===== src/rtl/program_counter.sv =====
// Program counter for the multi-cycle datapath: each clock it either steps by INC,
// takes an absolute jump, or takes a flag-qualified branch to (word target * 2) + INC.
module program_counter #(
    parameter int                WIDTH       = 16,
    parameter logic [WIDTH-1:0]  RESET_VALUE = '0,
    parameter int                INC         = 2
) (
    input  logic             CLK,
    input  logic             RESET_N,
    input  logic             input_PCWrite,
    input  logic [WIDTH-1:0] input_newPC,
    input  logic             input_zero,
    input  logic             input_negative,
    input  logic [1:0]       input_branchType,
    input  logic             input_PC_isbranch,
    input  logic             input_PC_set,
    output logic [WIDTH-1:0] output_PC
);

    localparam logic [WIDTH-1:0] INC_W = WIDTH'(INC);

    typedef enum logic [1:0] {
        BR_EQ = 2'b00,
        BR_NE = 2'b01,
        BR_LT = 2'b10,
        BR_GE = 2'b11
    } branch_type_e;

    logic [WIDTH-1:0] pc_q;
    logic [WIDTH-1:0] pc_d;
    logic [WIDTH-1:0] target;
    logic [WIDTH-1:0] seq_pc;
    logic             branch_taken;
    branch_type_e     branch_type;

    // Word-to-byte conversion; the top bit of newPC falls off the end.
    assign target      = input_newPC << 1;
    assign seq_pc      = pc_q + INC_W;
    assign branch_type = branch_type_e'(input_branchType);

    always_comb begin
        branch_taken = 1'b0;
        case (branch_type)
            BR_EQ:   branch_taken = input_zero;
            BR_NE:   branch_taken = ~input_zero;
            BR_LT:   branch_taken = input_negative;
            BR_GE:   branch_taken = ~input_negative;
            default: branch_taken = 1'b0;
        endcase
    end

    // Jump outranks branch; everything else falls through to the sequential step.
    always_comb begin
        pc_d = seq_pc;
        if (input_PCWrite) begin
            if (input_PC_set) begin
                pc_d = target;
            end else if (input_PC_isbranch && branch_taken) begin
                pc_d = target + INC_W;
            end
        end
    end

    always_ff @(posedge CLK) begin
        if (!RESET_N) begin
            pc_q <= RESET_VALUE;
        end else begin
            pc_q <= pc_d;
        end
    end

    assign output_PC = pc_q;

endmodule


===== config.mk =====
export PLATFORM = ihp-sg13g2
export DESIGN_NAME = program_counter
export DESIGN_NICKNAME = d
export VERILOG_FILES = /design/src/rtl/program_counter.sv
export SDC_FILE = /design/constraint.sdc
export NUM_CORES = 1
export LEC_CHECK = 0
export BUFFER_PORTS_ARGS = -buffer_cell sg13g2_buf_1
export CAP_MARGIN = 20
export CORE_ASPECT_RATIO = 1.25
export CORE_MARGIN = 24
export CORE_UTILIZATION = 40
export DETAILED_ROUTE_END_ITERATION = 10
export MAX_ROUTING_LAYER = Metal4
export SLEW_MARGIN = 40
export SYNTH_ARGS = -nofsm -noshare
export SYNTH_HDL_FRONTEND = slang
export SYNTH_SLANG_ARGS = --single-unit

===== constraint.sdc =====
create_clock -name CLK -period 1.2 [get_ports CLK]
set_input_delay 0.06 -clock CLK [delete_from_list [all_inputs] [get_ports CLK]]
set_output_delay 0.06 -clock CLK [all_outputs]
set_load 0.02 [all_outputs]

Yosys cells after proc, flatten, opt, wreduce, memory -nomap -nowiden
Index checks and enable logic that the tools add are counted.
Widths: inputs -> output; s select.
{"block": "word_totals", "register_bits": 16, "input_bits": 25, "word_cells": 14}
{"block": "classes", "add_sub_neg": 2, "eq_ne": 3, "muxes": 4, "bitwise_logic": 2, "reduce_logical": 2}
{"operator": "$mux 16", "count": 3}
{"operator": "$add 16x2->16 const B", "count": 2}
{"operator": "$eq 2x2->1 const B", "count": 2}
{"operator": "$pmux 1 s4", "count": 1}
{"operator": "$eq 2x1->1 const B", "count": 1}
{"operator": "$logic_not 2->1", "count": 1}
{"operator": "$not 1->1", "count": 2}
{"operator": "$logic_and 1x1->1", "count": 1}

Longest topological paths before layout
Gate-level depths: netlist (run 1).
{"block": "depth", "depth_word": 6, "depth_mapped": 6, "mapped_depth_nobuf": 5}

Worst setup path after synthesis (run 1)
OpenSTA, ideal clock, no wires.
{"block": "synth_timing", "path_kind": "flip-flop to flip-flop", "startpoint": "register pc_q[2], in the netlist output_PC[2]", "endpoint": "register pc_q[15], in the netlist output_PC[15]", "arrival_ps": 1019, "required_time_ps": 1061, "path_slack_ps": 42, "path_stages_with_launch": 7, "path_buffers": 1, "cell_sequence": "dfrbpq_1 > nand4_1 > buf_1 > nor4_1 > xnor2_1 > mux2_1 > a221oi_1"}
{"block": "synth_between", "elab_chain_len": 4}
{"item": "start, declared", "line": "29", "source": "logic [WIDTH-1:0] pc_q;"}
{"item": "start signal, assigned", "line": "68", "source": "pc_q <= pc_d;"}
{"item": "$add 16x2->16 *", "line": "38", "source": "assign seq_pc = pc_q + INC_W;"}
{"item": "$mux 16", "line": "58", "source": "end else if (input_PC_isbranch && branch_taken) begin"}
{"item": "$mux 16", "line": "56", "source": "if (input_PC_set) begin"}
{"item": "$mux 16 *", "line": "55", "source": "if (input_PCWrite) begin"}
Every way passes the cells marked *; elsewhere a longest branch is shown, timed or not.
A chain may end at the register's enable or synchronous reset.

Worst setup path after layout (run 1)
{"block": "layout_timing", "startpoint": "register pc_q[3], in the netlist output_PC[3]", "endpoint": "register pc_q[8], in the netlist output_PC[8]"}
Same word-level chain as after synthesis.

==> results of run 1 <==
==> cells by family (layout without fill, tap and decap cells) <==
group           after synthesis  after routing  synth area share (%)
flops                        15             15                 35.00
buf+inv                      10             65                 3.457
xor+xnor                     28             28                 19.36
other cells                   2             16                0.6914
simple gates                 59             59                 26.10
compound gates                9              9                 4.149
mux                          13             13                 11.24
==> Yosys cell counts <==
cell type	instances	area, um^2
sg13g2_a21oi_1	3	27.22
sg13g2_a221oi_1	1	14.52
sg13g2_and2_1	2	18.14
sg13g2_and4_1	2	29.03
sg13g2_buf_1	5	36.29
sg13g2_buf_4	1	14.52
sg13g2_dfrbpq_1	15	734.8
sg13g2_inv_1	4	21.77
sg13g2_mux2_1	13	235.9
sg13g2_nand2_1	11	79.83
sg13g2_nand2_2	1	10.89
sg13g2_nand2b_1	1	9.072
sg13g2_nand3_1	7	63.50
sg13g2_nand3b_1	2	25.40
sg13g2_nand4_1	9	97.98
sg13g2_nor2_1	13	94.35
sg13g2_nor2b_1	1	9.072
sg13g2_nor3_1	4	36.29
sg13g2_nor4_1	4	43.55
sg13g2_nor4_2	1	21.77
sg13g2_o21ai_1	5	45.36
sg13g2_or2_1	1	9.072
sg13g2_tiehi	1	7.258
sg13g2_tielo	1	7.258
sg13g2_xnor2_1	11	159.7
sg13g2_xor2_1	17	246.8
==> final timing paths <==
path | start | end | cells after the start | slack, ns
max | output_PC[3] | output_PC[8] | 6 | 0.08
max reg2reg | output_PC[3] | output_PC[8] | 6 | 0.08
min reg2reg | output_PC[13] | output_PC[13] | 3 | 0.40
min | input_newPC[14] | output_PC[15] | 3 | 0.09
==> critical path, cell delays in order (launching register included) <==
cell and delay (ns):
sg13g2_dfrbpq_1 0.19, sg13g2_buf_1 0.12, sg13g2_and4_2 0.23, sg13g2_nand4_1 0.14, sg13g2_xor2_1 0.14, sg13g2_mux2_1 0.13, sg13g2_nor2_1 0.05
==> where the power goes <==
group | switching [mW] | internal [mW]
combinational | 0.129 | 0.108
sequential | 0.0185 | 0.727
clock | 0.116 | 0.155
==> layout make-up <==
cell class,count,area [um^2],area share (%)
Sequential cell,15,734.8,27.48
Clock buffer,5,72.58,2.714
Inverter,4,21.77,0.8141
Clock inverter,1,5.443,0.2035
Tie cell,16,116.1,4.342
Timing Repair Buffer,55,411.9,15.40
Multi-Input combinational cell,109,1312,49.05
==> metrics by stage <==
stage	cell area (um^2)	util (%)	cells
2_1_floorplan	2201	-	150
3_3_place_gp	2560	52.65	199
3_5_place_dp	2560	52.65	199
4_1_cts	2638	54.25	205
5_1_grt	2674	55.00	205
6_report	2674	55.00	205
==> cells in the final DEF, fill, tap and decap left out <==
master,synthesis,layout
sg13g2_buf_1,5,51
sg13g2_xor2_1,17,17
sg13g2_dfrbpq_1,15,15
sg13g2_tiehi,1,15
sg13g2_mux2_1,13,13
sg13g2_nor2_1,13,13
sg13g2_nand2_1,11,11
sg13g2_xnor2_1,11,11
sg13g2_nand4_1,9,9
sg13g2_nand3_1,7,7
sg13g2_buf_4,1,6
sg13g2_o21ai_1,5,5
sg13g2_inv_1,4,5
sg13g2_nor4_2,1,4
sg13g2_nor3_1,4,4
sg13g2_a21oi_1,3,3
sg13g2_buf_2,0,3
sg13g2_nand3b_1,2,2
sg13g2_and2_1,2,2
sg13g2_nand2_2,1,1
sg13g2_nor4_1,4,1
sg13g2_or2_1,1,1
sg13g2_and4_2,0,1
sg13g2_nor2b_1,1,1
sg13g2_and4_1,2,1
sg13g2_nand2b_1,1,1
sg13g2_a221oi_1,1,1
sg13g2_tielo,1,1
==> layer usage <==
| metal | global-route usage (%) | vias to the layer above |
|---|---|---|
| Metal2 | 12.61 | 433 |
| Metal1 | - | 605 |
| Metal5 | - | - |
| Metal3 | 6.450 | 8 |
| Metal4 | 0 | 0 |
==> repair_timing <==
action	CTS	global route
setup buffers	0	0
setup endpoints to repair	0	3
resized for setup	0	5
==> metrics.txt, run 1 <==
# TYPE chip_impl_metric gauge
chip_impl_metric{name="core_area",unit="mm^2"} 0.004863
chip_impl_metric{name="detail-route-antenna-nets",unit=""} 0
chip_impl_info{name="clock_tree_from_tritoncts",value="done"} 1
chip_impl_info{name="top_signal_layer_used",value="Metal4"} 1
chip_impl_metric{name="ratio_of_total_power_to_cell_area",unit="mW/mm^2"} 468.8
chip_impl_metric{name="dieHeight",unit="um"} 129.0
chip_impl_metric{name="drv_slew",unit=""} 0
chip_impl_metric{name="detail_route.wirelength.metal2",unit="mm"} 2.693
chip_impl_metric{name="worstPathMaxFanout",unit=""} 4
chip_impl_metric{name="static-leakage-power",unit="nW"} 144.8
chip_impl_metric{name="setup_ws",unit="ns"} 0.08173
chip_impl_metric{name="drc_errors",unit=""} 0
chip_impl_metric{name="global_route.usage.total",unit="%"} 6.364
chip_impl_metric{name="ys_seq_area_share",unit="%"} 35.00
chip_impl_metric{name="number_of_global_route_vias_before_repair",unit=""} 1107
chip_impl_metric{name="synth.cell_area",unit="mm^2"} 0.002099
chip_impl_metric{name="wirelength",unit="mm"} 4.542
chip_impl_metric{name="largest_register_ffs",unit=""} 15
chip_impl_metric{name="synth.ff_latch_count",unit=""} 15
chip_impl_metric{name="final.setup_skew",unit="ns"} 0.004472
chip_impl_metric{name="drt_iter0_markers",unit=""} 43
chip_impl_metric{name="tapcell.inserted",unit=""} 0
chip_impl_metric{name="required",unit="ns"} 1.26
chip_impl_metric{name="number_of_diodes_added_for_antenna_fixing",unit=""} 0
chip_impl_metric{name="slew_headroom",unit="%"} 90.73
chip_impl_metric{name="clkSinkCount",unit=""} 15
chip_impl_metric{name="buffers_from_clock_root_to_sink_at_most",unit=""} 2
chip_impl_metric{name="syn_avg_cell_area",unit="um^2"} 15.44
chip_impl_metric{name="setup_total_negative_slack",unit="ns"} 0
chip_impl_metric{name="worstSkewPairLatency",unit="ns"} 0.18
chip_impl_metric{name="final_hold_viol_count",unit=""} 0
chip_impl_metric{name="max_cap_viol_count",unit=""} 0
chip_impl_metric{name="worst_pin_slew",unit="ns"} 0.2326
chip_impl_metric{name="ratio_of_cells_with_drive_above_1_in_the_final_layout",unit="%"} 7.317
chip_impl_metric{name="num-fill-cells",unit=""} 294
chip_impl_metric{name="grt_pass1_wl",unit="mm"} 6.912
chip_impl_metric{name="finish.net_count",unit=""} 231
chip_impl_info{name="critical_path.endpoint_type",value="register"} 1
chip_impl_metric{name="remaining_global_route_overflow",unit=""} 0
chip_impl_metric{name="netlist_instances",unit=""} 136
chip_impl_metric{name="critPathArrivalTime",unit="ns"} 1.18
chip_impl_metric{name="max_freq",unit="MHz"} 894.2
chip_impl_metric{name="layout_worst_path_cycle_share",unit="%"} 93.19
chip_impl_metric{name="route.metal4.wl",unit="um"} 59
chip_impl_metric{name="via_count",unit=""} 1046
chip_impl_metric{name="detailedPlacementHpwl",unit="mm"} 3.935
chip_impl_metric{name="floorplan.initialDensity",unit="%"} 43.17
chip_impl_info{name="worstSetupPathType",value="register to register"} 1
chip_impl_metric{name="gp_routability_congestion",unit=""} 0.6406
chip_impl_metric{name="floorplan.io_pins",unit=""} 41
chip_impl_metric{name="min_period",unit="ns"} 1.118
chip_impl_metric{name="fin_worst_hold_slack",unit="ns"} 0.08592
chip_impl_metric{name="detail_route.wl_per_cell",unit="um"} 22.16
chip_impl_metric{name="drv_fanout",unit=""} 0
chip_impl_metric{name="cts_inserted_buffers",unit=""} 5
chip_impl_metric{name="synth_cell_type_count",unit=""} 26
chip_impl_metric{name="rows",unit=""} 20
chip_impl_metric{name="post_cts_hold_buffer_count",unit=""} 0
chip_impl_metric{name="place.port_buffers",unit=""} 38
chip_impl_metric{name="dieArea",unit="mm^2"} 0.01455
chip_impl_metric{name="antenna_found_initial",unit=""} 0
chip_impl_metric{name="vias_per_cell",unit=""} 5.102
chip_impl_metric{name="place_ws",unit="ns"} 0.04419
chip_impl_metric{name="finalSetupViolCount",unit=""} 0
chip_impl_metric{name="drt-pass1-iter-count",unit=""} 4
chip_impl_metric{name="syn2layout_area_growth",unit="%"} 27.40
chip_impl_metric{name="vdd.ir_drop.worst",unit="mV"} 3.631
chip_impl_metric{name="yosys_warnings",unit=""} 1
chip_impl_info{name="setup.worst_path.start_class",value="register"} 1
chip_impl_metric{name="grt_start_max_net_pins",unit=""} 9
chip_impl_metric{name="ctsHtreeMaxLevel",unit=""} 2
chip_impl_metric{name="wl_metal3",unit="mm"} 1.789
chip_impl_info{name="root_buffer",value="sg13g2_buf_4"} 1
chip_impl_metric{name="fp.dieW",unit="um"} 112.8
chip_impl_metric{name="total_power",unit="mW"} 1.254
chip_impl_info{name="status",value="completed"} 1
chip_impl_info{name="rsz0062_at_grt",value="yes"} 1
chip_impl_info{name="hold_class",value="primary input to register"} 1
chip_impl_metric{name="cts.clk_slew.worst_paths",unit="ns"} 0.04
(Power assumes the default switching activity.)
==> run 2, diff against run 1 <==
--- a/config.mk
+++ b/config.mk
@@ -9,7 +9,7 @@
 export CAP_MARGIN = 20
 export CORE_ASPECT_RATIO = 1.25
 export CORE_MARGIN = 24
-export CORE_UTILIZATION = 40
+export CORE_UTILIZATION = 35
 export DETAILED_ROUTE_END_ITERATION = 10
 export MAX_ROUTING_LAYER = Metal4
 export SLEW_MARGIN = 40
==> metrics.txt, run 2 (synthesis results as in run 1) <==
# TYPE chip_impl_metric gauge
chip_impl_metric{name="via_count",unit=""} 1052
chip_impl_metric{name="remaining_global_route_overflow",unit=""} 0
chip_impl_metric{name="cts.clk_slew.worst_paths",unit="ns"} 0.03
chip_impl_metric{name="max_cap_viol_count",unit=""} 0
chip_impl_metric{name="wirelength",unit="mm"} 4.540
chip_impl_metric{name="drv_slew",unit=""} 0
chip_impl_metric{name="dieHeight",unit="um"} 134.6
chip_impl_info{name="status",value="completed"} 1
chip_impl_metric{name="finish.net_count",unit=""} 237
chip_impl_info{name="critical_path.endpoint_type",value="register"} 1
chip_impl_info{name="clock_tree_from_tritoncts",value="done"} 1
chip_impl_metric{name="rows",unit=""} 22
chip_impl_metric{name="dieArea",unit="mm^2"} 0.01578
chip_impl_metric{name="finalSetupViolCount",unit=""} 0
chip_impl_metric{name="grt_pass1_wl",unit="mm"} 6.912
chip_impl_metric{name="vdd.ir_drop.worst",unit="mV"} 2.705
chip_impl_metric{name="grt_start_max_net_pins",unit=""} 9
chip_impl_metric{name="wl_metal3",unit="mm"} 1.754
chip_impl_metric{name="number_of_diodes_added_for_antenna_fixing",unit=""} 0
chip_impl_metric{name="syn2layout_area_growth",unit="%"} 29.56
chip_impl_metric{name="final_area",unit="mm^2"} 0.002720
chip_impl_metric{name="worstPathMaxFanout",unit=""} 6
chip_impl_metric{name="final_hold_viol_count",unit=""} 0
chip_impl_metric{name="required",unit="ns"} 1.25
chip_impl_metric{name="fp.dieW",unit="um"} 117.3
chip_impl_metric{name="core_area",unit="mm^2"} 0.005748
chip_impl_metric{name="layout_worst_path_cycle_share",unit="%"} 95.93
chip_impl_metric{name="gp_routability_congestion",unit=""} 0.6563
chip_impl_metric{name="largest_register_ffs",unit=""} 15
chip_impl_metric{name="detailedPlacementHpwl",unit="mm"} 3.791
chip_impl_metric{name="cts_inserted_buffers",unit=""} 5
chip_impl_metric{name="clkSinkCount",unit=""} 15
chip_impl_metric{name="worst_pin_slew",unit="ns"} 0.1778
chip_impl_info{name="final_common_cell",value="sg13g2_buf_1"} 1
chip_impl_metric{name="number_of_global_route_vias_before_repair",unit=""} 1087
chip_impl_metric{name="min_period",unit="ns"} 1.151
chip_impl_metric{name="post_cts_hold_buffer_count",unit=""} 0
chip_impl_metric{name="vias_per_cell",unit=""} 4.986
chip_impl_metric{name="global_route.usage.total",unit="%"} 5.612
chip_impl_metric{name="buffers_from_clock_root_to_sink_at_most",unit=""} 2
chip_impl_metric{name="detail-route-antenna-nets",unit=""} 0
chip_impl_info{name="final_cell_mix",value="sg13g2_buf_1, sg13g2_xor2_1, sg13g2_tiehi, sg13g2_mux2_1, sg13g2_nor2_1"} 1
chip_impl_metric{name="dp.cells",unit=""} 199
chip_impl_metric{name="max_freq",unit="MHz"} 868.7
chip_impl_info{name="setup.worst_path.start_class",value="register"} 1
chip_impl_metric{name="tapcell.inserted",unit=""} 0
chip_impl_metric{name="ctsHtreeMaxLevel",unit=""} 2
chip_impl_metric{name="ratio_of_total_power_to_cell_area",unit="mW/mm^2"} 460.4
chip_impl_metric{name="ratio_of_cells_with_drive_above_1_in_the_final_layout",unit="%"} 9.005
chip_impl_metric{name="route.metal4.wl",unit="um"} 24
chip_impl_metric{name="floorplan.initialDensity",unit="%"} 36.52
chip_impl_metric{name="slew_headroom",unit="%"} 92.91
chip_impl_metric{name="total_power",unit="mW"} 1.252
chip_impl_metric{name="fin_worst_hold_slack",unit="ns"} 0.07965
chip_impl_metric{name="layoutNonFillerInstCount",unit=""} 211
chip_impl_metric{name="place.port_buffers",unit=""} 38
chip_impl_metric{name="drt_iter0_markers",unit=""} 63
chip_impl_metric{name="drt-pass1-iter-count",unit=""} 4
chip_impl_metric{name="post_dp_cell_area",unit="mm^2"} 0.002553
chip_impl_metric{name="drv_fanout",unit=""} 0
chip_impl_metric{name="detail_route.wl_per_cell",unit="um"} 21.52
chip_impl_info{name="rsz0062_at_grt",value="yes"} 1
chip_impl_info{name="worstSetupPathType",value="register to register"} 1
chip_impl_metric{name="final.setup_skew",unit="ns"} 0.001163
chip_impl_metric{name="detail_route.wirelength.metal2",unit="mm"} 2.760
chip_impl_info{name="hold_class",value="primary input to register"} 1
chip_impl_metric{name="floorplan.io_pins",unit=""} 41
chip_impl_metric{name="static-leakage-power",unit="nW"} 190.7
chip_impl_metric{name="drc_errors",unit=""} 0
chip_impl_info{name="root_buffer",value="sg13g2_buf_4"} 1
chip_impl_metric{name="critPathArrivalTime",unit="ns"} 1.20
chip_impl_metric{name="worstSkewPairLatency",unit="ns"} 0.18
chip_impl_metric{name="antenna_found_initial",unit=""} 0
[run 2: per-stage QoR]
| step | setup TNS, ns | setup WS [ns] | util, % |
|---|---|---|---|
| CTS | 0 | 0.01514 | 45.77 |
| detailed placement | 0 | 0.03178 | 44.41 |
| global route | -0.05832 | -0.05109 | 47.32 |
| global placement | 0 | 0.05227 | 44.41 |
| finish | 0 | 0.04887 | 47.32 |
| floorplan | 0 | 0.04201 | - |
[run 2: final timing paths]
kind                        start  slack [ns]       endpoint  depth (start not counted)
setup reg to reg     output_PC[1]        0.05  output_PC[12]                          6
hold / removal    input_newPC[14]        0.08  output_PC[15]                          3
hold reg to reg     output_PC[13]        0.40  output_PC[13]                          3
setup / recovery     output_PC[1]        0.05  output_PC[12]                          6
[run 2: routing by layer]
layer / vias up / part of all wire [%] / GRT usage (%)
Metal1: 619 / - / -
Metal2: 429 / 61 / 11.54
Metal4: 0 / 0.53 / 0
Metal3: 4 / 39 / 5.376
Metal5: - / 0 / -
[run 2: area by class of cell]
cell class                      count  area (um^2)
Fill cell                         387         3028
Clock buffer                        5        72.58
Clock inverter                      1        5.443
Multi-Input combinational cell    109         1312
Sequential cell                    15        742.1
Tie cell                           16        116.1
Inverter                            4        21.77
Timing Repair Buffer               61        450.0
[run 2: timing repair]
| item | CTS | global route |
|---|---|---|
| endpoints found under the setup margin | 0 | 4 |
| setup buffers | 0 | 6 |
| resized for setup | 0 | 9 |
[run 2: critical path: stages, from the launching register on]
cell,delay [ns]
sg13g2_dfrbpq_2,0.19
sg13g2_nand4_1,0.16
sg13g2_buf_2,0.15
sg13g2_nor4_2,0.17
sg13g2_xor2_1,0.16
sg13g2_nand4_1,0.13
sg13g2_o21ai_1,0.06
[run 2: where the power goes]
part,switching [mW],internal [mW]
sequential,0.0182,0.731
combinational,0.129,0.106
clock,0.113,0.155
total,0.260,0.992
==> run 3, diff against run 2 <==
--- a/config.mk
+++ b/config.mk
@@ -7,11 +7,11 @@
 export LEC_CHECK = 0
 export BUFFER_PORTS_ARGS = -buffer_cell sg13g2_buf_1
 export CAP_MARGIN = 20
-export CORE_ASPECT_RATIO = 1.25
 export CORE_MARGIN = 24
-export CORE_UTILIZATION = 35
+export CORE_UTILIZATION = 52
 export DETAILED_ROUTE_END_ITERATION = 10
 export MAX_ROUTING_LAYER = Metal4
+export PLACE_DENSITY = 0.8
 export SLEW_MARGIN = 40
 export SYNTH_ARGS = -nofsm -noshare
 export SYNTH_HDL_FRONTEND = slang
==> metrics.txt, run 3 (synthesis results as in run 1) <==
# TYPE chip_impl_metric gauge
chip_impl_metric{name="detailedPlacementHpwl",unit="mm"} 4.077
chip_impl_metric{name="buffers_from_clock_root_to_sink_at_most",unit=""} 2
chip_impl_metric{name="cts_inserted_buffers",unit=""} 5
chip_impl_info{name="critical_path.endpoint_type",value="register"} 1
chip_impl_metric{name="place_ws",unit="ns"} -0.01183
chip_impl_metric{name="drv_fanout",unit=""} 0
chip_impl_metric{name="remaining_global_route_overflow",unit=""} 0
chip_impl_metric{name="floorplan.initialDensity",unit="%"} 54.78
chip_impl_info{name="rr_endpoint",value="output_PC[13]"} 1
chip_impl_metric{name="num-fill-cells",unit=""} 198
chip_impl_info{name="final_cell_mix",value="sg13g2_buf_1, sg13g2_xor2_1, sg13g2_tiehi"} 1
chip_impl_metric{name="rows",unit=""} 16
chip_impl_metric{name="final_hold_viol_count",unit=""} 0
chip_impl_metric{name="gp_routability_congestion",unit=""} 0.6835
chip_impl_metric{name="worstPathMaxFanout",unit=""} 5
chip_impl_metric{name="finish.net_count",unit=""} 232
chip_impl_metric{name="cts.clk_slew.worst_paths",unit="ns"} 0.05
chip_impl_metric{name="core_area",unit="mm^2"} 0.003832
chip_impl_metric{name="tapcell.inserted",unit=""} 0
chip_impl_info{name="root_buffer",value="sg13g2_buf_2"} 1
chip_impl_metric{name="detail_route.wl_per_cell",unit="um"} 24.08
chip_impl_metric{name="ratio_of_cells_with_drive_above_1_in_the_final_layout",unit="%"} 8.738
chip_impl_info{name="hold_class",value="primary input to register"} 1
chip_impl_metric{name="grt_start_max_net_pins",unit=""} 9
chip_impl_info{name="worstSetupPathType",value="register to register"} 1
chip_impl_info{name="cp-startpoint",value="output_PC[3]"} 1
chip_impl_metric{name="drv_slew",unit=""} 0
chip_impl_info{name="setup.worst_path.start_class",value="register"} 1
chip_impl_metric{name="dp.cells",unit=""} 198
chip_impl_metric{name="max_cap_viol_count",unit=""} 0
chip_impl_metric{name="global_route.usage.total",unit="%"} 7.862
chip_impl_metric{name="via_count",unit=""} 1158
chip_impl_info{name="reg2reg_from",value="output_PC[3]"} 1
chip_impl_metric{name="finalSetupViolCount",unit=""} 0
chip_impl_info{name="status",value="completed"} 1
chip_impl_info{name="crit_path_end",value="output_PC[13]"} 1
chip_impl_metric{name="r2r.worst_path.cells",unit=""} 6
chip_impl_metric{name="floorplan.io_pins",unit=""} 41
chip_impl_info{name="rsz0062_at_grt",value="yes"} 1
chip_impl_metric{name="fp.dieW",unit="um"} 111.5
chip_impl_metric{name="drt_iter0_markers",unit=""} 55
chip_impl_metric{name="vdd.ir_drop.worst",unit="mV"} 3.435
chip_impl_info{name="hold_path.startpoint",value="input_newPC[14]"} 1
chip_impl_metric{name="dieArea",unit="mm^2"} 0.01244
chip_impl_metric{name="layoutNonFillerInstCount",unit=""} 206
chip_impl_metric{name="dieHeight",unit="um"} 111.5
chip_impl_metric{name="ctsHtreeMaxLevel",unit=""} 2
chip_impl_info{name="final_common_cell",value="sg13g2_buf_1"} 1
chip_impl_metric{name="clkSinkCount",unit=""} 15
chip_impl_metric{name="syn2layout_area_growth",unit="%"} 27.14
chip_impl_metric{name="number_of_diodes_added_for_antenna_fixing",unit=""} 0
chip_impl_metric{name="antenna_found_initial",unit=""} 0
chip_impl_metric{name="number_of_global_route_vias_before_repair",unit=""} 1168
chip_impl_metric{name="vias_per_cell",unit=""} 5.621
chip_impl_metric{name="critPathArrivalTime",unit="ns"} 1.23
chip_impl_metric{name="detail-route-antenna-nets",unit=""} 0
chip_impl_metric{name="hold_path_depth",unit=""} 3
chip_impl_metric{name="drt-pass1-iter-count",unit=""} 4
chip_impl_metric{name="grt_pass1_wl",unit="mm"} 7.617
chip_impl_metric{name="slew_headroom",unit="%"} 90.74
chip_impl_metric{name="required",unit="ns"} 1.25
chip_impl_metric{name="place.port_buffers",unit=""} 38
chip_impl_metric{name="drc_errors",unit=""} 0
chip_impl_metric{name="setup_ws",unit="ns"} 0.02365
chip_impl_metric{name="worstSkewPairLatency",unit="ns"} 0.18
chip_impl_info{name="clock_tree_from_tritoncts",value="done"} 1
chip_impl_metric{name="min_period",unit="ns"} 1.176
chip_impl_metric{name="layout_worst_path_cycle_share",unit="%"} 98.03
chip_impl_metric{name="worst_pin_slew",unit="ns"} 0.2321
chip_impl_metric{name="final.setup_skew",unit="ns"} 0.006682
chip_impl_metric{name="static-leakage-power",unit="nW"} 82.65
chip_impl_metric{name="largest_register_ffs",unit=""} 15
chip_impl_metric{name="max_freq",unit="MHz"} 850.1
chip_impl_metric{name="ratio_of_total_power_to_cell_area",unit="mW/mm^2"} 442.4
chip_impl_metric{name="wirelength",unit="mm"} 4.961
chip_impl_metric{name="r2r_slack",unit="ns"} 0.02
run 3: cell types whose count changed in the layout (fill, tap and decap cells not counted):
cell	change
sg13g2_buf_1	-5
sg13g2_dfrbpq_2	-2
sg13g2_buf_2	+4
sg13g2_buf_4	-4
sg13g2_dfrbpq_1	+2
sg13g2_nor4_1	-1
sg13g2_nor4_2	+1
run 3: area by class of cell:
| cell class | count | area [um^2] | area share (%) |
|---|---|---|---|
| repair buffers | 56 | 419.1 | 15.70 |
| clock inverters | 1 | 5.443 | 0.2039 |
| inverters | 4 | 21.77 | 0.8158 |
| flip-flops and latches | 15 | 738.5 | 27.67 |
| tie cells | 16 | 116.1 | 4.351 |
| clock buffers | 5 | 45.36 | 1.700 |
| multi-input cells | 109 | 1323 | 49.56 |
run 3: repair_timing:
item	4_1_cts	5_1_grt
pin swaps	0	5
resized for setup	1	10
setup buffers	0	2
hold buffers	0	0
setup endpoints to repair	2	5
run 3: through the flow:
step                utilization (%)  setup TNS, ns  hold slack (ns)  power, mW  instance area (um^2)
finish                        69.65              0          0.08716      1.181                  2669
global route                  69.65        -0.1142          0.07696      1.243                  2669
CTS                           67.99       -0.01529          0.07935      1.184                  2605
detailed placement            66.38       -0.01183           0.2710     0.9892                  2544
global placement              66.38              0           0.2610     0.9780                  2544
floorplan                         -              0           0.1471     0.9010                  2201
run 3: how the worst min path moves through the flow:
stage,end,slack (ns)
3_5_place_dp,output_PC[15],0.27
6_report,output_PC[15],0.09
3_3_place_gp,output_PC[15],0.26
2_1_floorplan,output_PC[10],0.15
4_1_cts,output_PC[15],0.08
5_1_grt,output_PC[15],0.08
run 3: metal layers:
layer / share of wire [%] / vias to the layer above / routed length [um] / track usage [%]
Metal1: - / 606 / - / -
Metal2: 57 / 513 / 2808 / 15.54
Metal3: 38 / 39 / 1879 / 7.686
Metal4: 5.5 / 0 / 274 / 0.4219
Metal5: 0 / - / 0 / -
run 3: where the power goes:
| part | switching [mW] | internal [mW] | total, mW |
|---|---|---|---|
| clock network | 0.109 | 0.0847 | 0.194 |
| logic | 0.135 | 0.106 | 0.242 |
| registers | 0.0190 | 0.727 | 0.746 |
run 3: worst max-delay path, stage by stage, from the launching register on:
cell and delay, ns:
sg13g2_dfrbpq_1 0.19, sg13g2_nand4_1 0.18, sg13g2_buf_2 0.16, sg13g2_nor4_2 0.17, sg13g2_xor2_1 0.16, sg13g2_nand4_1 0.13, sg13g2_o21ai_1 0.06
